==> config.mk <==
export PLATFORM = asap7
export DESIGN_NAME = lc3b_fetch_queue
export DESIGN_NICKNAME = d
export VERILOG_FILES = /design/src/rtl/lc3b_types.sv /design/src/rtl/lc3b_fetch_queue.sv
export SDC_FILE = /design/constraint.sdc
export NUM_CORES = 1
export LEC_CHECK = 0
export BUFFER_PORTS_ARGS = -buffer_cell BUFx3_ASAP7_75t_R
export CAP_MARGIN = 20
export CORE_MARGIN = 0.75
export CORE_UTILIZATION = 31
export CORNER = TC
export CTS_CLUSTER_SIZE = 24
export DETAILED_ROUTE_END_ITERATION = 12
export PLACE_DENSITY_LB_ADDON = 0.15
export SLEW_MARGIN = 20
export SYNTH_ARGS = -nofsm -noshare
export SYNTH_HDL_FRONTEND = slang
export SYNTH_SLANG_ARGS = --single-unit
==> constraint.sdc <==
# times in ps, capacitances in fF
create_clock -name clk -period 359 [get_ports clk]
set_clock_uncertainty 20 [all_clocks]
set_input_delay 53.85 -clock clk [delete_from_list [all_inputs] [get_ports clk]]
set_output_delay 53.85 -clock clk [all_outputs]
set_load 5 [all_outputs]
==> src/rtl/lc3b_types.sv <==
// Shared LC-3b types for the fetch queue: the 16-bit machine word, the stored
// queue entry, and the default queue depth.
package lc3b_types;

    typedef logic [15:0] lc3b_word;

    typedef struct packed {
        lc3b_word pc;
        lc3b_word ir;
    } lc3b_fq_entry;

    localparam int LC3B_FQ_DEPTH = 4;

endpackage

==> src/rtl/lc3b_fetch_queue.sv <==
// LC-3b fetch queue: a circular buffer of {pc, ir} entries between fetch and
// decode. A flush discards every entry and rewinds both pointers.
//
// Optional build macro LC3B_FQ_BYPASS_EN. When it is defined and the queue
// holds no entries, an offered push drives the head outputs in the same cycle.
// If decode also pops in that cycle, the entry is consumed at once and is not
// stored. When the macro is undefined, there is no combinational path from
// the push inputs to the head outputs.
module lc3b_fetch_queue
    import lc3b_types::*;
#(
    parameter int DEPTH = LC3B_FQ_DEPTH,
    parameter int PTR_W = $clog2(DEPTH)
) (
    input  logic             clk,
    input  logic             rst_n,
    input  logic             push,
    input  lc3b_word         push_pc,
    input  lc3b_word         push_ir,
    output logic             push_ready,
    input  logic             pop,
    output logic             head_valid,
    output lc3b_word         head_pc,
    output lc3b_word         head_ir,
    input  logic             flush,
    output logic [PTR_W:0]   count
);

    localparam logic [PTR_W:0] FULL_COUNT = (PTR_W + 1)'(DEPTH);

    lc3b_fq_entry     mem_q [DEPTH];
    logic [PTR_W-1:0] rd_ptr_q, rd_ptr_d;
    logic [PTR_W-1:0] wr_ptr_q, wr_ptr_d;
    logic [PTR_W:0]   count_q, count_d;

    logic stored_valid;
    logic push_fire;
    logic pop_fire;
    logic bypass;
    logic store;

    assign count = count_q;

    // Handshake decode: acceptance, retirement and whether the push is stored.
    always_comb begin
        stored_valid = (count_q != '0);
        // Flush wins over pop; reset holds off any new push.
        pop_fire     = pop && stored_valid && !flush;
        push_ready   = rst_n && !flush && ((count_q < FULL_COUNT) || pop);
        push_fire    = push && push_ready;
`ifdef LC3B_FQ_BYPASS_EN
        bypass       = push_fire && !stored_valid;
`else
        bypass       = 1'b0;
`endif
        // A bypassed entry popped in the same cycle never reaches storage.
        store        = push_fire && !(bypass && pop);
    end

    // Head outputs: stored head first, then the bypassed push, else zeros.
    always_comb begin
        head_valid = stored_valid;
        head_pc    = '0;
        head_ir    = '0;
        if (stored_valid) begin
            head_pc = mem_q[rd_ptr_q].pc;
            head_ir = mem_q[rd_ptr_q].ir;
        end
`ifdef LC3B_FQ_BYPASS_EN
        else if (bypass) begin
            head_valid = 1'b1;
            head_pc    = push_pc;
            head_ir    = push_ir;
        end
`endif
    end

    // Next-state for pointers and occupancy; pointers wrap naturally at DEPTH.
    always_comb begin
        rd_ptr_d = rd_ptr_q;
        wr_ptr_d = wr_ptr_q;
        count_d  = count_q;
        if (flush) begin
            rd_ptr_d = '0;
            wr_ptr_d = '0;
            count_d  = '0;
        end else begin
            if (store) begin
                wr_ptr_d = wr_ptr_q + PTR_W'(1);
            end
            if (pop_fire) begin
                rd_ptr_d = rd_ptr_q + PTR_W'(1);
            end
            unique case ({store, pop_fire})
                2'b10:   count_d = count_q + (PTR_W + 1)'(1);
                2'b01:   count_d = count_q - (PTR_W + 1)'(1);
                default: count_d = count_q;
            endcase
        end
    end

    // Control state with asynchronous reset.
    always_ff @(posedge clk or negedge rst_n) begin
        if (!rst_n) begin
            rd_ptr_q <= '0;
            wr_ptr_q <= '0;
            count_q  <= '0;
        end else begin
            rd_ptr_q <= rd_ptr_d;
            wr_ptr_q <= wr_ptr_d;
            count_q  <= count_d;
        end
    end

    // Entry storage; contents are don't-care until written, so no reset.
    always_ff @(posedge clk) begin
        if (store) begin
            mem_q[wr_ptr_q] <= '{pc: push_pc, ir: push_ir};
        end
    end

endmodule
==> asap7_excerpts/config.mk <==
# From asap7/config.mk (excerpt)
# A value set with ?= is a default, which the design's own settings replace.
export DONT_USE_CELLS          = *x1p*_ASAP7* *xp*_ASAP7*
export DONT_USE_CELLS          += SDF* ICG*
export IO_PLACER_H             ?= M4
export IO_PLACER_V             ?= M5
export MIN_ROUTING_LAYER       ?= M2
export MIN_CLK_ROUTING_LAYER   ?= M4
export MAX_ROUTING_LAYER       ?= M7
==> asap7_excerpts/tech.lef <==
# From asap7/lef/asap7_tech_1x_201209.lef (excerpt)
LAYER M2
  TYPE ROUTING ;
  DIRECTION HORIZONTAL ;
  WIDTH 0.018 ;
  PITCH 0.045 0.036 ;
END M2
LAYER M3
  TYPE ROUTING ;
  DIRECTION VERTICAL ;
  PITCH 0.036 ;
  WIDTH 0.018 ;
END M3
LAYER M4
  TYPE ROUTING ;
  DIRECTION HORIZONTAL ;
  PITCH 0.048 ;
  WIDTH 0.024 ;
END M4
LAYER M5
  TYPE ROUTING ;
  DIRECTION VERTICAL ;
  PITCH 0.048 ;
  WIDTH 0.024 ;
END M5
LAYER M6
  TYPE ROUTING ;
  DIRECTION HORIZONTAL ;
  PITCH 0.064 ;
  WIDTH 0.032 ;
END M6
LAYER M7
  TYPE ROUTING ;
  DIRECTION VERTICAL ;
  PITCH 0.064 ;
  WIDTH 0.032 ;
  TYPE ROUTING ;
  DIRECTION VERTICAL ;
END M7
# From asap7/lef/asap7sc7p5t_28_R_1x_220121a.lef (excerpt)
SITE asap7sc7p5t
  CLASS CORE ;
  SIZE 0.054 BY 0.270 ;
END asap7sc7p5t
==> asap7_excerpts/setRC.tcl <==
# From asap7/setRC.tcl (excerpt)
# kohm/um and fF/um, for estimates until the routed wires are extracted.
set_layer_rc -layer M2 -resistance 4.62311E-02 -capacitance 1.84542E-01
set_layer_rc -layer M3 -resistance 3.63251E-02 -capacitance 1.53955E-01
set_layer_rc -layer M4 -resistance 2.03083E-02 -capacitance 1.89434E-01
set_layer_rc -layer M5 -resistance 1.93005E-02 -capacitance 1.71593E-01
set_layer_rc -layer M6 -resistance 1.18619E-02 -capacitance 1.76146E-01
set_layer_rc -layer M7 -resistance 1.25311E-02 -capacitance 1.47030E-01
set_wire_rc -signal -resistance 3.23151E-02 -capacitance 1.73323E-01
set_wire_rc -clock -resistance 5.13971E-02 -capacitance 1.44549E-01
==> asap7_excerpts/cells.lib <==
/* An excerpt, not the whole library; the values are those that the flow read. Cells: for some kinds
   of gate, the type with the most total area after synthesis of run 1. Some cells of the worst
   setup path after synthesis of run 1 are included. Some of that path's arcs have their delay
   table, with only the index points near the path's slews and loads. Where several tables fit an
   arc's edges, the slowest sets its delay; tables that set no delay on this path are left out. The
   other tables are samples, cut to their first index points. Units and nominal conditions, the same
   in each file, are given once. Other cells, attributes and tables are omitted. */
/* asap7/lib/NLDM/asap7sc7p5t_AO_RVT_TT_nldm_211120.lib.gz */
library (asap7sc7p5t_AO_RVT_TT_nldm_211120) {
  delay_model : table_lookup;
  capacitive_load_unit (1,ff);
  leakage_power_unit : "1pW";
  time_unit : "1ps";
  voltage_unit : "1V";
  input_threshold_pct_fall : 50;
  input_threshold_pct_rise : 50;
  nom_temperature : 25;
  nom_voltage : 0.7;
  output_threshold_pct_fall : 50;
  output_threshold_pct_rise : 50;
  slew_lower_threshold_pct_fall : 10;
  slew_lower_threshold_pct_rise : 10;
  slew_upper_threshold_pct_fall : 90;
  slew_upper_threshold_pct_rise : 90;
  operating_conditions (PVT_0P7V_25C) {
    process : 1;
    temperature : 25;
    voltage : 0.7;
  }
  lu_table_template (delay_template_7x7_x1) {
    variable_1 : input_net_transition;
    variable_2 : total_output_net_capacitance;
  }
  cell (AO32x1_ASAP7_75t_R) {
    area : 0.11664;
    pin (Y) {
      direction : output;
      function : "(A1 * A2 * A3) + (B1 * B2)";
      timing () {
        related_pin : "A3";
        timing_sense : positive_unate;
        timing_type : combinational;
        when : "(A1 * A2 * B1 * !B2)";
        cell_rise (delay_template_7x7_x1) {
          index_1 ("5, 10, 20");
          index_2 ("0.72, 1.44");
          values ( \
            "23.019, 26.7841", \
            "24.0355, 27.7982", \
            "25.7983, 29.5538" \
          );
        }
      }
    }
    pin (A1) {
      direction : input;
      capacitance : 0.502399;
      rise_capacitance : 0.498511;
      fall_capacitance : 0.502399;
    }
    pin (A2) {
      direction : input;
      capacitance : 0.416872;
      rise_capacitance : 0.416872;
      fall_capacitance : 0.413182;
    }
    pin (A3) {
      direction : input;
      capacitance : 0.465327;
      rise_capacitance : 0.465327;
      fall_capacitance : 0.461051;
    }
    pin (B1) {
      direction : input;
      capacitance : 0.443051;
      rise_capacitance : 0.443051;
      fall_capacitance : 0.443037;
    }
    pin (B2) {
      direction : input;
      capacitance : 0.401133;
      rise_capacitance : 0.401133;
      fall_capacitance : 0.395474;
    }
  }
}
/* asap7/lib/NLDM/asap7sc7p5t_INVBUF_RVT_TT_nldm_220122.lib.gz */
library (asap7sc7p5t_INVBUF_RVT_TT_nldm_211120) {
  lu_table_template (delay_template_7x7_x1) {
    variable_1 : input_net_transition;
    variable_2 : total_output_net_capacitance;
  }
  cell (INVx1_ASAP7_75t_R) {
    area : 0.04374;
    pin (Y) {
      direction : output;
      function : "!A";
      timing () {
        related_pin : "A";
        timing_sense : negative_unate;
        timing_type : combinational;
        cell_fall (delay_template_7x7_x1) {
          index_1 ("20, 40");
          index_2 ("0.72, 1.44, 2.88");
          values ( \
            "10.1061, 13.3743, 18.4017", \
            "13.269, 17.8226, 24.5832" \
          );
        }
      }
    }
    pin (A) {
      direction : input;
      capacitance : 0.619928;
      rise_capacitance : 0.619928;
      fall_capacitance : 0.619647;
    }
  }
}
/* asap7/lib/NLDM/asap7sc7p5t_OA_RVT_TT_nldm_211120.lib.gz */
library (asap7sc7p5t_OA_RVT_TT_nldm_211120) {
  power_lut_template (power_template_7x7_x1) {
    variable_1 : input_transition_time;
    variable_2 : total_output_net_capacitance;
  }
  cell (OA21x2_ASAP7_75t_R) {
    area : 0.10206;
    leakage_power () {
      value : 177.822;
    }
    pin (Y) {
      direction : output;
      function : "(A1 * B) + (A2 * B)";
      internal_power () {
        related_pin : "B";
        when : "(!A1 * A2)";
        rise_power (power_template_7x7_x1) {
          index_1 ("5, 10");
          index_2 ("1.44, 2.88, 5.76");
          values ( \
            "0.171632, 0.179926, 0.188341", \
            "0.167973, 0.176017, 0.184647" \
          );
        }
      }
    }
    pin (A1) {
      direction : input;
      capacitance : 0.554684;
      rise_capacitance : 0.547145;
      fall_capacitance : 0.554684;
    }
    pin (A2) {
      direction : input;
      capacitance : 0.584891;
      rise_capacitance : 0.583924;
      fall_capacitance : 0.584891;
    }
    pin (B) {
      direction : input;
      capacitance : 0.572654;
      rise_capacitance : 0.572654;
      fall_capacitance : 0.565111;
    }
  }
}
/* asap7/lib/NLDM/asap7sc7p5t_SEQ_RVT_TT_nldm_220123.lib */
library (asap7sc7p5t_SEQ_RVT_TT_nldm_220123) {
  lu_table_template (delay_template_7x7) {
    variable_1 : input_net_transition;
    variable_2 : total_output_net_capacitance;
  }
  power_lut_template (passive_power_template_7x1) {
    variable_1 : input_transition_time;
  }
  cell (DFFASRHQNx1_ASAP7_75t_R) {
    area : 0.37908;
    pin (QN) {
      direction : output;
      function : "IQN";
      timing () {
        related_pin : "CLK";
        timing_sense : non_unate;
        timing_type : rising_edge;
        cell_fall (delay_template_7x7) {
          index_1 ("5, 10");
          index_2 ("2.88, 5.76");
          values ( \
            "67.2161, 80.6453", \
            "68.9454, 82.3745" \
          );
        }
      }
    }
    pin (CLK) {
      direction : input;
      capacitance : 0.462899;
      rise_capacitance : 0.462899;
      fall_capacitance : 0.461096;
    }
    pin (D) {
      direction : input;
      capacitance : 0.561679;
      rise_capacitance : 0.561679;
      fall_capacitance : 0.558755;
    }
    pin (RESETN) {
      direction : input;
      capacitance : 0.73979;
      rise_capacitance : 0.73979;
      fall_capacitance : 0.737324;
    }
    pin (SETN) {
      direction : input;
      capacitance : 1.07945;
      rise_capacitance : 1.07724;
      fall_capacitance : 1.07945;
    }
    ff (IQN,IQNN) {
      clear : "!SETN";
      clocked_on : "CLK";
      next_state : "!D";
      preset : "!RESETN";
    }
  }
  cell (DFFHQNx1_ASAP7_75t_R) {
    area : 0.2916;
    leakage_power () {
      value : 229.737;
    }
    pin (QN) {
      direction : output;
      function : "IQN";
    }
    pin (CLK) {
      direction : input;
      capacitance : 0.474736;
      rise_capacitance : 0.474467;
      fall_capacitance : 0.474736;
      internal_power () {
        when : "(!D * !QN)";
        fall_power (passive_power_template_7x1) {
          index_1 ("5, 10, 20");
          values ( \
            "0.573837, 0.570405, 0.564506" \
          );
        }
      }
    }
    pin (D) {
      direction : input;
      capacitance : 0.558822;
      rise_capacitance : 0.558822;
      fall_capacitance : 0.555706;
    }
    ff (IQN,IQNN) {
      clocked_on : "CLK";
      next_state : "!D";
    }
  }
}
/* asap7/lib/NLDM/asap7sc7p5t_SIMPLE_RVT_TT_nldm_211120.lib.gz */
library (asap7sc7p5t_SIMPLE_RVT_TT_nldm_211120) {
  lu_table_template (delay_template_7x7_x1) {
    variable_1 : input_net_transition;
    variable_2 : total_output_net_capacitance;
  }
  cell (AND3x1_ASAP7_75t_R) {
    area : 0.08748;
    leakage_power () {
      value : 100.76;
    }
    pin (Y) {
      direction : output;
      function : "(A * B * C)";
    }
    pin (A) {
      direction : input;
      capacitance : 0.589755;
      rise_capacitance : 0.589102;
      fall_capacitance : 0.589755;
    }
    pin (B) {
      direction : input;
      capacitance : 0.553015;
      rise_capacitance : 0.553015;
      fall_capacitance : 0.541101;
    }
    pin (C) {
      direction : input;
      capacitance : 0.55229;
      rise_capacitance : 0.55229;
      fall_capacitance : 0.539277;
    }
  }
  cell (AND4x1_ASAP7_75t_R) {
    area : 0.10206;
    pin (Y) {
      direction : output;
      function : "(A * B * C * D)";
      timing () {
        related_pin : "C";
        timing_sense : positive_unate;
        timing_type : combinational;
        cell_rise (delay_template_7x7_x1) {
          index_1 ("40, 80");
          index_2 ("0.72, 1.44, 2.88");
          values ( \
            "35.315, 39.5005, 46.5106", \
            "40.4174, 44.717, 51.9098" \
          );
        }
      }
    }
    pin (A) {
      direction : input;
      capacitance : 0.59462;
      rise_capacitance : 0.593463;
      fall_capacitance : 0.59462;
    }
    pin (B) {
      direction : input;
      capacitance : 0.552521;
      rise_capacitance : 0.552521;
      fall_capacitance : 0.541169;
    }
    pin (C) {
      direction : input;
      capacitance : 0.549304;
      rise_capacitance : 0.549304;
      fall_capacitance : 0.53609;
    }
    pin (D) {
      direction : input;
      capacitance : 0.567779;
      rise_capacitance : 0.567779;
      fall_capacitance : 0.554802;
    }
  }
  cell (FAx1_ASAP7_75t_R) {
    area : 0.20412;
    pin (CON) {
      direction : output;
      function : "(!A * !B) + (!A * !CI) + (!B * !CI)";
      timing () {
        related_pin : "CI";
        timing_sense : negative_unate;
        timing_type : combinational;
        when : "(!A * B)";
        cell_rise (delay_template_7x7_x1) {
          index_1 ("10, 20");
          index_2 ("1.44, 2.88");
          values ( \
            "25.8776, 37.3081", \
            "28.9828, 40.3977" \
          );
        }
      }
    }
    pin (SN) {
      direction : output;
      function : "(A * B * !CI) + (A * !B * CI) + (!A * B * CI) + (!A * !B * !CI)";
    }
    pin (A) {
      direction : input;
      capacitance : 1.82696;
      rise_capacitance : 1.82329;
      fall_capacitance : 1.82696;
    }
    pin (B) {
      direction : input;
      capacitance : 1.99671;
      rise_capacitance : 1.99586;
      fall_capacitance : 1.99671;
    }
    pin (CI) {
      direction : input;
      capacitance : 1.49446;
      rise_capacitance : 1.4923;
      fall_capacitance : 1.49446;
    }
  }
}
# == After elaboration in Yosys (flattened, before gate mapping) ==
# Memory sizes are Yosys's and may differ from the RTL's.
# Cells that the tools add are included.
# word_totals
ff_bits,7
ram_bits,128
in_bits,37
out_inout_bits,37
elab_cells,32
memories,1
# classes
addsub,4
order_cmp,1
n_eq_ne,2
mux,10
n_reduce_logical,11
# memory_table
name,words,width,read_ports,rd_ports_with_merged_regs,write_ports,line_no,rtl
mem_q,4,32,1,0,1,lc3b_fetch_queue.sv:31,lc3b_fq_entry mem_q [DEPTH];
# op_table
cell,n
2-to-1 mux 16 bit,2
2-to-1 mux 2 bit,4
case mux 3 bit (2 select lines),1
nonzero test 3 bit,2
logical AND 1 bit,5
"adder 2 x 1 -> 2 bit, second input constant",2
nonzero test 2 bit,2
"adder 3 x 1 -> 3 bit, second input constant",1
"less-than comparator 3 bit, second input constant",1
2-to-1 mux 3 bit,1
"subtractor 3 x 1 -> 3 bit, second input constant",1
"== test 2 x 1 -> 1 bit, second input constant",1
"== test 2 bit, second input constant",1
2-to-1 mux 1 bit,2
logical NOT 1 bit,1
logical OR 1 bit,1

# == Logic depth before layout (Yosys ltp) ==
# Gate-level depths: netlist of run 1.
# logic_depth
ltp_word,7
mapped_depth,9
mapped_depth_nobuf,9

# == Worst setup path before layout of run 1 ==
# OpenSTA, ideal clock, no wires.
# synth_path
path_type,flip-flop to flip-flop
from,"reg count_q[2], in the netlist count[2]"
to,"reg count_q[2], in the netlist count[2]"
setup_ps,19.2
arrival_time_ps,297.7
t_required_ps,319.8
slack_ps,22.0
path_stages_with_launch,9
n_path_buf,0
period_less_slack_ps,337.0
cell_sequence,DFFASRHQNx1 > AND3x1 > INVx1 > AND4x1 > INVx1 > FAx1 > AND2x2 > AO32x1 > AO211x2
# synth_via
elab_chain_len,7
word_cells_on_any_way,14
cone_classes,add/sub (2); order compare (1); eq/ne (2); mux (2); reduce/logical (7)
# synth_rtl
item,line_no,rtl
start: declaration,lc3b_fetch_queue.sv:34,"logic [PTR_W:0] count_q, count_d;"
start signal: assignment,lc3b_fetch_queue.sv:111,count_q <= count_d;
less-than comparator 3 bit,lc3b_fetch_queue.sv:49,push_ready = rst_n && !flush && ((count_q < FULL_COUNT) || pop);
logical OR 1 bit,lc3b_fetch_queue.sv:49,
logical AND 1 bit,lc3b_fetch_queue.sv:49,
logical AND 1 bit,lc3b_fetch_queue.sv:50,push_fire = push && push_ready;
== test 2 x 1 -> 1 bit / == test 2 bit (equally long branches),lc3b_fetch_queue.sv:94,"unique case ({store, pop_fire})"
case mux 3 bit (2 select lines),lc3b_fetch_queue.sv:94,
2-to-1 mux 3 bit,lc3b_fetch_queue.sv:83,if (flush) begin
# Several ways; a longest one is shown, not always the timed one.
# A chain may end at the register's enable or synchronous reset.

# == Worst setup path in the final report of run 1 ==
# layout_path
from,reg rd_ptr_q[0]
to,out head_pc[2]
# layout_via
elab_chain_len,2
# layout_rtl
item,line_no,rtl
start: declaration,lc3b_fetch_queue.sv:32,"logic [PTR_W-1:0] rd_ptr_q, rd_ptr_d;"
start signal: assignment,lc3b_fetch_queue.sv:109,rd_ptr_q <= rd_ptr_d;
memory (4 x 32 bit),-,
2-to-1 mux 16 bit,lc3b_fetch_queue.sv:65,if (stored_valid) begin
end: declaration,lc3b_fetch_queue.sv:23,"output lc3b_word head_pc,"
# Every way passes these cells.

# == Use of the excerpt's cells after synthesis of run 1 ==
# synth_cell_usage
lib_cell,n,total_area_um2
DFFHQNx1,128,37.325
OA21x2,96,9.798
AND3x1,72,6.299
INVx1,140,6.124
DFFASRHQNx1,7,2.654
AND4x1,4,0.408
AO32x1,2,0.233
FAx1,1,0.204
other types (22),347,33.796
all cells,797,96.840

# == Slew, load and delay along the worst setup path after synthesis of run 1 ==
# OpenSTA, ideal clock, no wires.
# synth_path_start
path_type,flip-flop to flip-flop
launch_clk_at_ps,0.0
# synth_arcs
lib_cell,arc,edges,input_transition_ps,fanout,load_fF,cell_delay_ps,t_out_ps
DFFASRHQNx1,CLK to QN,rise to fall,0.0,5,4.55,73.3,73.3
AND3x1,A to Y,fall to fall,48.8,4,2.68,32.1,105.4
INVx1,A to Y,fall to rise,21.6,8,4.42,27.8,133.2
AND4x1,C to Y,rise to rise,42.2,3,1.63,40.7,173.9
INVx1,A to Y,rise to fall,23.0,1,1.49,14.2,188.1
FAx1,CI to CON,fall to rise,15.5,3,1.70,29.6,217.7
AND2x2,B to Y,rise to rise,53.2,1,0.47,28.9,246.6
AO32x1,A3 to Y,rise to rise,9.1,1,0.84,24.5,271.2
AO211x2,A2 to Y,rise to rise,15.0,1,0.56,26.6,297.7
# synth_path_end
arrival_time_ps,297.7
t_required_ps,319.8
slack_ps,22.0

==> results_dict.tcl, run 1 <==
set metrics [dict create \
    dp_worst_setup_slack_ps 43.22 \
    final_cell_mix "INVx1, DFFHQNx1, OA21x2" \
    start_util_pct 31.25 \
    wirelength_m2_um 1085 \
    fin_util_pct 38.49 \
    clkPwrFrac_pct 32.1 \
    final_common_cell "INVx1" \
    n_antenna_cell 0 \
    hold_class "input pin to flop" \
    fmaxAchievable_mhz 2615 \
    firstDrtPassIters 4 \
    final_nets 955 \
    power_uw 1736 \
    ys_ff_latch 135 \
    rows 65 \
    maxCapViolCount 0 \
    fin_cells 1060 \
    gr-total-overflow 0 \
    wl_m3_um 1184 \
    grt_pass1_wl_um 3671 \
    whs_ps 2.796 \
    r2r-start "count[1]$_DFFE_PN0P_" \
    critPathMaxFanout 17 \
    insertion_delay_ps 83 \
    crit_start "rd_ptr_q[0]$_DFFE_PN0P_" \
    swShare_pct 29.11 \
    synth_comb_area_leader "compound AO/OA/AOI/OAI gates" \
    die_y_um 19.17 \
    seq_area_frac_synth_pct 41.28 \
    placed_cells 969 \
    syn_area_um2 96.84 \
    violations "negative setup slack" \
    cp-end-kind "primary output" \
    grtUsageTotal_pct 8.188 \
    synthXorXnorAreaFrac_pct 0.3312 \
    grt_start_max_net_pins 82 \
    drv_slew 0 \
    die_area_um2 367.6 \
    finalWirelength_um 2466 \
    status "finished with violations" \
    die_x_um 19.17 \
    grt_pass1_vias 6529 \
    p_per_area_nw_per_um2 14560 \
    crit_type "flop to primary output" \
    postRouteAntennaNets 0 \
    start_kind "flop" \
    wl_m4_um 150 \
    synth-compound-area-share_pct 25.34 \
    p_sw_uw 505.5 \
    comb_power_share_pct 33.3 \
    hold_violations 0 \
    pin_count 74 \
    slew-limit-headroom_pct 55.75 \
    leakage_uw 0.1214 \
    portBuffers 73 \
    num_vias 7276 \
    fillers 1531 \
    synth_area_per_cell_um2 0.1215 \
    root_buffer "BUFx4" \
    final.setup.worst_slack_ps -23.45 \
    via_per_inst 6.864 \
    vdd_drop_max_v 0.003352 \
    clockBufferDepth 2 \
    drt_iter0_drc 183 \
    ys_warn_count 1 \
    worstMarginPinSlew_ps 141.6 \
    hpwl_um 1424 \
    worstHoldStart "push_ir[7]" \
    rsz0062_at_grt "true" \
    clk_pin_slew_ps 15 \
    crit_arrival_ps 309 \
    synthCells 797 \
    drive_above_1_share_pct 44.73 \
    r2r_slack_ps 51 \
    yosysUniqueCellTypes 30 \
    post_drt_wl_per_cell_um 2.326 \
    core_um2 309.9 \
    drc 0 \
    p_int_uw 1231 \
    htree_levels 4 \
    cts_made_buffers 17 \
    min_period_ps 382.5 \
    seq_power_share_pct 34.6 \
    cp.required_ps 285 \
    synth-simple-area-share_pct 20.87 \
    setup_viol 32 \
    cts_sinks 135 \
    synthToLayoutAreaGrowth_pct 23.16 \
    cts_tree "done" \
    finalCritPeriodShare_pct 106.5 \
    gp_congestion 0.5231 \
    synth-adder-area-share_pct 0.2108 \
]
-- layout make-up --
type                       count  area (um^2)  area share [%]
timing repair buffer         159        16.66           13.97
tap                          130        3.791           3.178
multi-input combinational    457        45.87           38.46
inverter                     140        6.124           5.134
clock inverter                 4       0.3499          0.2934
clock buffer                  28        6.182           5.183
sequential                   135        39.98           33.52
tie                            7       0.3062          0.2567
-- registers in the layout, summed over array words and instances (netlist names) --
signal	cells
mem_q	128
wr_ptr_q	2
rd_ptr_q	2
count	3
-- repair_timing --
item | CTS | global route
gates cloned | 7 | 0
hold buffers | 40 | 8
hold endpoints to repair | 137 | 8
endpoints found under the setup margin | 32 | 32
setup buffers | 4 | 0
gates resized for setup | 70 | 20
pin swaps | 2 | 2
-- cell usage after synthesis (all sizes together) --
library cell / instances / area share [%]
INV: 140 / 6.3
DFFHQN: 128 / 39
OA21: 96 / 10
AND3: 72 / 6.5
NAND2: 68 / 6.2
AO21: 66 / 6.5
OR3: 66 / 6.0
BUF: 64 / 5.6
OA211: 64 / 7.7
DFFASRHQN: 7 / 2.7
AND4: 4 / 0.42
NOR2: 3 / 0.45
AND2: 2 / 0.18
AND5: 2 / 0.60
AO211: 2 / 0.48
AO32: 2 / 0.24
OR2: 2 / 0.18
OR5: 2 / 0.26
XNOR2: 2 / 0.33
AOI21: 1 / 0.12
FA: 1 / 0.21
OAI21: 1 / 0.12
OR4: 1 / 0.11
TIEHI: 1 / 0.045
-- path summary, 6_finish.rpt --
| path | endpoint | depth (start not counted) |
|---|---|---|
| worst max-delay path | head_pc[2] | 6 |
| worst min-delay path | mem_q[0][7]$_DFFE_PP_ | 4 |
| worst max register to register | count[2]$_DFFE_PN0P_ | 8 |
| worst min register to register | mem_q[1][30]$_DFFE_PP_ | 2 |
| max in group asynchronous | rd_ptr_q[0]$_DFFE_PN0P_ | 5 |
| min in group asynchronous | count[2]$_DFFE_PN0P_ | 5 |
-- power groups by stage --
| stage | registers [uW] | clock network (uW) | logic (uW) |
|---|---|---|---|
| 6_report | 601 | 557 | 578 |
| 5_1_grt | 605 | 577 | 606 |
| 4_1_cts | 601 | 562 | 571 |
| 3_5_place_dp | 613 | 0 | 499 |
| 3_3_place_gp | 613 | 0 | 503 |
| 2_1_floorplan | 612 | 0 | 387 |
-- cells by family after synthesis --
| group | after synthesis |
|---|---|
| compound gates | 232 |
| simple gates | 222 |
| buf+inv | 204 |
| flops | 135 |
| xor+xnor | 2 |
| fa+ha+maj | 1 |
| other cells | 1 |
-- per-layer routing --
| layer | part of all wire, % | vias up | global-route usage, % |
|---|---|---|---|
| M7 | 0 | - | 0 |
| M6 | 0 | 0 | 0 |
| M5 | 1.9 | 0 | 1.922 |
| M4 | 6.1 | 58 | 1.789 |
| M3 | 48 | 306 | 16.28 |
| M2 | 44 | 4022 | 19.79 |
| M1 | - | 2890 | - |
-- critical path, cell delays in order (launching register included) --
cell and delay (ps):
DFFASRHQNx1 63, BUFx6f 29, BUFx16f 27, NAND2x1 12
OA211x2 37, OA21x2 26, BUFx6f 19
-- metrics by stage --
stage	instance area, um^2	TNS (ps)
detailed placement	104.9	0
CTS	118.0	-614.8
floorplan	97.10	0
global route	119.3	-954.6
finish	119.3	-610.6
global placement	104.9	0
(Power assumes the default switching activity.)
==> inputs of run 2 (changes only) <==
--- a/config.mk
+++ b/config.mk
@@ -5,13 +5,15 @@
 export SDC_FILE = /design/constraint.sdc
 export NUM_CORES = 1
 export LEC_CHECK = 0
-export BUFFER_PORTS_ARGS = -buffer_cell BUFx3_ASAP7_75t_R
+export ABC_AREA = 1
+export BUFFER_PORTS_ARGS = -buffer_cell BUFx2_ASAP7_75t_R
 export CAP_MARGIN = 20
 export CORE_MARGIN = 0.75
 export CORE_UTILIZATION = 31
 export CORNER = TC
 export CTS_CLUSTER_SIZE = 24
 export DETAILED_ROUTE_END_ITERATION = 12
+export HOLD_SLACK_MARGIN = 3.0
 export PLACE_DENSITY_LB_ADDON = 0.15
 export SLEW_MARGIN = 20
 export SYNTH_ARGS = -nofsm -noshare
==> results_dict.tcl, run 2 <==
set metrics [dict create \
    hpwl_um 1134 \
    ys.flop_type "DFFHQNx1" \
    cts_sinks 135 \
    hold_violations 0 \
    worstHoldStart "push_ir[6]" \
    firstDrtPassIters 4 \
    min_period_ps 376.6 \
    fmaxAchievable_mhz 2655 \
    insertion_delay_ps 83 \
    grt_start_max_net_pins 65 \
    drc 0 \
    cp_slowest_cell "DFFASRHQNx1" \
    via_per_inst 6.737 \
    synth_area_per_cell_um2 0.1380 \
    finalCritPeriodShare_pct 104.9 \
    swShare_pct 36.72 \
    seq_power_share_pct 31.6 \
    async_flop_share_pct 5.185 \
    final_common_cell "AO21x1" \
    cpPeakStageDelay_ps 72 \
    grt_pass1_wl_um 3113 \
    slew-limit-headroom_pct 57.35 \
    n_antenna_cell 0 \
    start_util_pct 31.47 \
    gr-total-overflow 0 \
    p_int_uw 1376 \
    synthCells 666 \
    ys_warn_count 1 \
    final.setup.worst_slack_ps -17.64 \
    postRouteAntennaNets 0 \
    yosysUniqueCellTypes 24 \
    r2r_slack_ps 27 \
    seq_area_frac_synth_pct 43.50 \
    final_cell_mix "AO21x1, DFFHQNx1, BUFx2" \
    comb_power_share_pct 47.1 \
    finalWirelength_um 2000 \
    hold_class "input pin to flop" \
    wl_m3_um 933 \
    violations "negative setup slack" \
    num_vias 6441 \
    drt_iter0_drc 96 \
    r2r_end "mem_q[2][18]$_DFFE_PP_" \
    rsz0062_at_grt "true" \
    clockBufferDepth 2 \
    die_x_um 18.72 \
    cp_common_cell "AO21x1" \
    wirelength_m2_um 892 \
    clk_pin_slew_ps 17 \
    crit_family "buffers and inverters" \
    r2r-start "count[2]$_DFFE_PN0P_" \
    critical_path_depth 6 \
    whs_ps 9.480 \
    cp_cell_sequence "BUFx6f > BUFx16f > AO21x1 > AO21x1 > AOI21x1 > BUFx3" \
    die_y_um 18.72 \
    synth.most_common_cell "AO21x1" \
    cts_made_buffers 17 \
    gp_congestion 0.5341 \
    wl_m4_um 131 \
    ys_ff_latch 135 \
    largest-register "mem_q" \
    crit_type "flop to primary output" \
    p_sw_uw 798.7 \
    start_kind "flop" \
    ff2ff_path_depth 7 \
    drive_above_1_share_pct 38.80 \
    critPathMaxFanout 9 \
    fin_cells 956 \
    synth_common_cells "AO21x1, DFFHQNx1, NAND2x1, OA21x2, NOR2x1" \
    core_um2 292.1 \
    synthTopCellsByArea "DFFHQNx1, AO21x1, OA21x2" \
    setup-tns-final_ps -468.9 \
    worstSetupEndpoint "head_ir[15]" \
    clkPwrFrac_pct 21.4 \
    worstMarginPinSlew_ps 136.5 \
    crit_start "rd_ptr_q[0]$_DFFE_PN0P_" \
    rows 63 \
    synthToLayoutAreaGrowth_pct 20.75 \
    post_drt_wl_per_cell_um 2.092 \
    syn_area_um2 91.91 \
    pin_count 74 \
    largest_reg_flops 128 \
    setup_viol 32 \
    cp.required_ps 285 \
    vdd_drop_max_v 0.004236 \
    maxCapViolCount 0 \
    htree_levels 4 \
    cts_tree "done" \
    final_nets 855 \
    top_layer_used "M5" \
    synth.largest_area_cell "DFFHQNx1" \
    drv_slew 0 \
    placed_cells 841 \
    grt_pass1_vias 6098 \
    portBuffers 73 \
    netlist.area_leader.share_pct 40.61 \
    dp_worst_setup_slack_ps 17.22 \
    root_buffer "BUFx4" \
    p_per_area_nw_per_um2 19600 \
    status "finished with violations" \
    grtUsageTotal_pct 7.116 \
    die_area_um2 350.4 \
    crit_buf_inv 3 \
    leakage_uw 0.1031 \
    cp-end-kind "primary output" \
    crit_arrival_ps 303 \
]
[run 2: layout make-up]
class,count,area [um^2]
fillers,1402,181.1
multi-input cells,465,44.43
flip-flops and latches,135,39.98
repair buffers,176,15.98
clock buffers,22,4.403
well taps,126,3.674
clock inverters,10,1.385
inverters,15,0.8311
tie cells,7,0.3062
[run 2: worst min-delay path: stages]
cell and delay [ps]:
BUFx2 15, BUFx2 17, BUFx2 21, AO21x1 21
[run 2: cells by family after synthesis]
kind of cell	share of synthesized area, %
compound gates	31.27
xor+xnor	0.1745
fa+ha+maj	0.2221
buf+inv	8.122
flops	43.50
other cells	0.04759
simple gates	16.67
[run 2: routing by layer]
metal  track usage, %  up-vias
M7                  0        -
M6                  0        0
M1                  -     2547
M3              14.03      269
M2              17.20     3580
M4              1.926       45
M5              1.550        0
[run 2: repair_timing]
| action | 4_1_cts | 5_1_grt |
|---|---|---|
| gates cloned | 4 | 2 |
| pin swaps | 4 | 19 |
| endpoints found under the hold margin | 139 | 0 |
| endpoints found under the setup margin | 32 | 32 |
| setup buffers | 6 | 1 |
| hold buffers | 71 | 0 |
| resized for setup | 63 | 5 |
[run 2: worst min-delay path by stage]
stage	end	slack, ps	cells past startpoint
floorplan	count[0]$_DFFE_PN0P_	13	0
global placement	count[1]$_DFFE_PN0P_	37	1
detailed placement	count[0]$_DFFE_PN0P_	37	1
CTS	mem_q[3][26]$_DFFE_PP_	8	4
global route	mem_q[3][26]$_DFFE_PP_	7	4
finish	mem_q[3][6]$_DFFE_PP_	9	4
[run 2: power by group through the flow]
stage	Clock (uW)	Combinational, uW	Sequential, uW
3_3_place_gp	0	912	700
2_1_floorplan	0	728	697
4_1_cts	472	1030	687
5_1_grt	488	1070	692
6_report	465	1020	687
3_5_place_dp	0	914	701
[run 2: per-stage QoR]
step	total power, uW	area, um^2	util (%)
final	2175	111.0	38.00
after global routing	2253	111.0	38.00
after CTS	2185	110.6	37.85
after detailed placement	1616	96.77	33.13
after global placement	1612	96.77	33.13
after floorplan	1424	92.17	-
==> inputs of run 3 (changes only) <==
--- a/config.mk
+++ b/config.mk
@@ -11,10 +11,12 @@
 export CORE_MARGIN = 0.75
 export CORE_UTILIZATION = 31
 export CORNER = TC
+export CTS_CLUSTER_DIAMETER = 8
 export CTS_CLUSTER_SIZE = 24
 export DETAILED_ROUTE_END_ITERATION = 12
 export HOLD_SLACK_MARGIN = 3.0
 export PLACE_DENSITY_LB_ADDON = 0.15
+export SKIP_CTS_REPAIR_TIMING = 1
 export SLEW_MARGIN = 20
 export SYNTH_ARGS = -nofsm -noshare
 export SYNTH_HDL_FRONTEND = slang
==> results_dict.tcl, run 3 (synthesis gave the netlist of run 2 again) <==
set metrics [dict create \
    drc 0 \
    gr-total-overflow 0 \
    comb_power_share_pct 47.2 \
    wirelength_m2_um 893 \
    fmaxAchievable_mhz 2704 \
    cts_sinks 135 \
    dpl_cell_area_um2 96.77 \
    via_per_inst 6.779 \
    synthToLayoutAreaGrowth_pct 20.72 \
    swShare_pct 36.78 \
    min_period_ps 369.8 \
    grt_start_max_net_pins 66 \
    final.setup.worst_slack_ps -10.81 \
    hpwl_um 1134 \
    portBuffers 73 \
    final_common_cell "AO21x1" \
    p_sw_uw 802.5 \
    crit_arrival_ps 296 \
    finalCritPeriodShare_pct 103.0 \
    p_int_uw 1379 \
    rows 63 \
    cpPeakStageDelay_ps 71 \
    wl_m3_um 958 \
    crit_type "flop to primary output" \
    die_x_um 18.72 \
    drv_slew 0 \
    crit_buf_inv 3 \
    vdd_drop_max_v 0.004286 \
    wl_m4_um 135 \
    cp_cell_sequence "NAND3x1 > INVx2 > BUFx16f > AOI21x1 > BUFx3" \
    gp_congestion 0.5341 \
    power_uw 2182 \
    firstDrtPassIters 4 \
    drive_above_1_share_pct 38.72 \
    drt_iter0_drc 124 \
    top_layer_used "M5" \
    clk_pin_slew_ps 17 \
    insertion_delay_ps 83 \
    clockBufferDepth 2 \
    setup_viol 32 \
    start_util_pct 31.47 \
    status "finished with violations" \
    violations "negative setup slack" \
    largest-register "mem_q" \
    whs_ps 9.700 \
    root_buffer "BUFx4" \
    grt_pass1_wl_um 2903 \
    cp-end-kind "primary output" \
    worstMarginPinSlew_ps 139.2 \
    htree_levels 4 \
    cp_slowest_cell "DFFASRHQNx1" \
    hold_violations 0 \
    finalWirelength_um 2024 \
    start_kind "flop" \
    postRouteAntennaNets 0 \
    slew-limit-headroom_pct 56.51 \
    maxCapViolCount 0 \
    grtUsageTotal_pct 6.629 \
    final_nets 854 \
    p_per_area_nw_per_um2 19670 \
    post_drt_wl_per_cell_um 2.119 \
    n_antenna_cell 0 \
    largest_reg_flops 128 \
    seq_power_share_pct 31.5 \
    die_area_um2 350.4 \
    rsz0062_at_grt "true" \
    crit_family "buffers and inverters" \
    die_y_um 18.72 \
    cts_tree "done" \
    cts_made_buffers 17 \
    clkPwrFrac_pct 21.3 \
    final_area_um2 111.0 \
    fillers 1415 \
    leakage_uw 0.1029 \
    pin_count 74 \
    cp.required_ps 285 \
    num_vias 6474 \
    critPathMaxFanout 24 \
    final_cell_mix "AO21x1, DFFHQNx1, BUFx2" \
    grt_pass1_vias 5709 \
    hold_class "input pin to flop" \
    core_um2 292.1 \
]
[run 3: cell count changes in the layout (fill, tap and decap cells not counted), sizes merged]
cell  before  now
BUF      198  197
[run 3: metrics by stage]
| stage | util, % | setup slack (ps) | setup TNS [ps] | std cells |
|---|---|---|---|---|
| detailed placement | 33.13 | 17.22 | 0 | 841 |
| finish | 37.99 | -10.81 | -260.7 | 955 |
| global placement | 33.13 | 26.87 | 0 | 841 |
| global route | 37.99 | -24.91 | -686.4 | 955 |
| floorplan | - | 11.17 | 0 | 672 |
| CTS | 35.11 | -44.71 | -1194 | 873 |
[run 3: metal layers]
metal	GRT usage (%)	vias up
M3	12.93	270
M5	1.739	0
M4	1.983	46
M7	0	-
M1	-	2545
M2	15.75	3613
M6	0	0
[run 3: final cells by class]
type	instances	area, um^2	area share, %
inverter	15	0.9040	0.8147
sequential	135	39.98	36.03
tap	126	3.674	3.311
clock inverter	10	1.385	1.248
multi-input combinational	465	44.43	40.04
clock buffer	22	4.403	3.968
tie	7	0.3062	0.2760
timing repair buffer	175	15.88	14.31
[run 3: path summary, 6_finish.rpt]
path	slack, ps	startpoint	endpoint	cells past startpoint
min reg2reg	45	mem_q[2][6]$_DFFE_PP_	mem_q[2][6]$_DFFE_PP_	2
max	-11	count[2]$_DFFE_PN0P_	head_ir[15]	5
max in group asynchronous	278	rst_n	rd_ptr_q[1]$_DFFE_PN0P_	5
max reg2reg	24	count[2]$_DFFE_PN0P_	mem_q[2][18]$_DFFE_PP_	7
min	10	push_ir[6]	mem_q[3][6]$_DFFE_PP_	4
min in group asynchronous	16	rst_n	count[0]$_DFFE_PN0P_	5
[run 3: worst reg2reg max path, stage by stage (launching register included)]
cell,delay (ps)
DFFASRHQNx1,71
BUFx3,29
NOR2x2,19
NOR3x2,22
BUFx3,32
NAND2x2,19
BUFx6f,29
OA21x2,80
[run 3: power by group through the flow]
stage | logic, uW | registers [uW] | clock network, uW
final | 1030 | 686 | 465
after CTS | 917 | 687 | 472
after global placement | 912 | 700 | 0
after global routing | 1080 | 692 | 488
after detailed placement | 914 | 701 | 0
after floorplan | 728 | 697 | 0
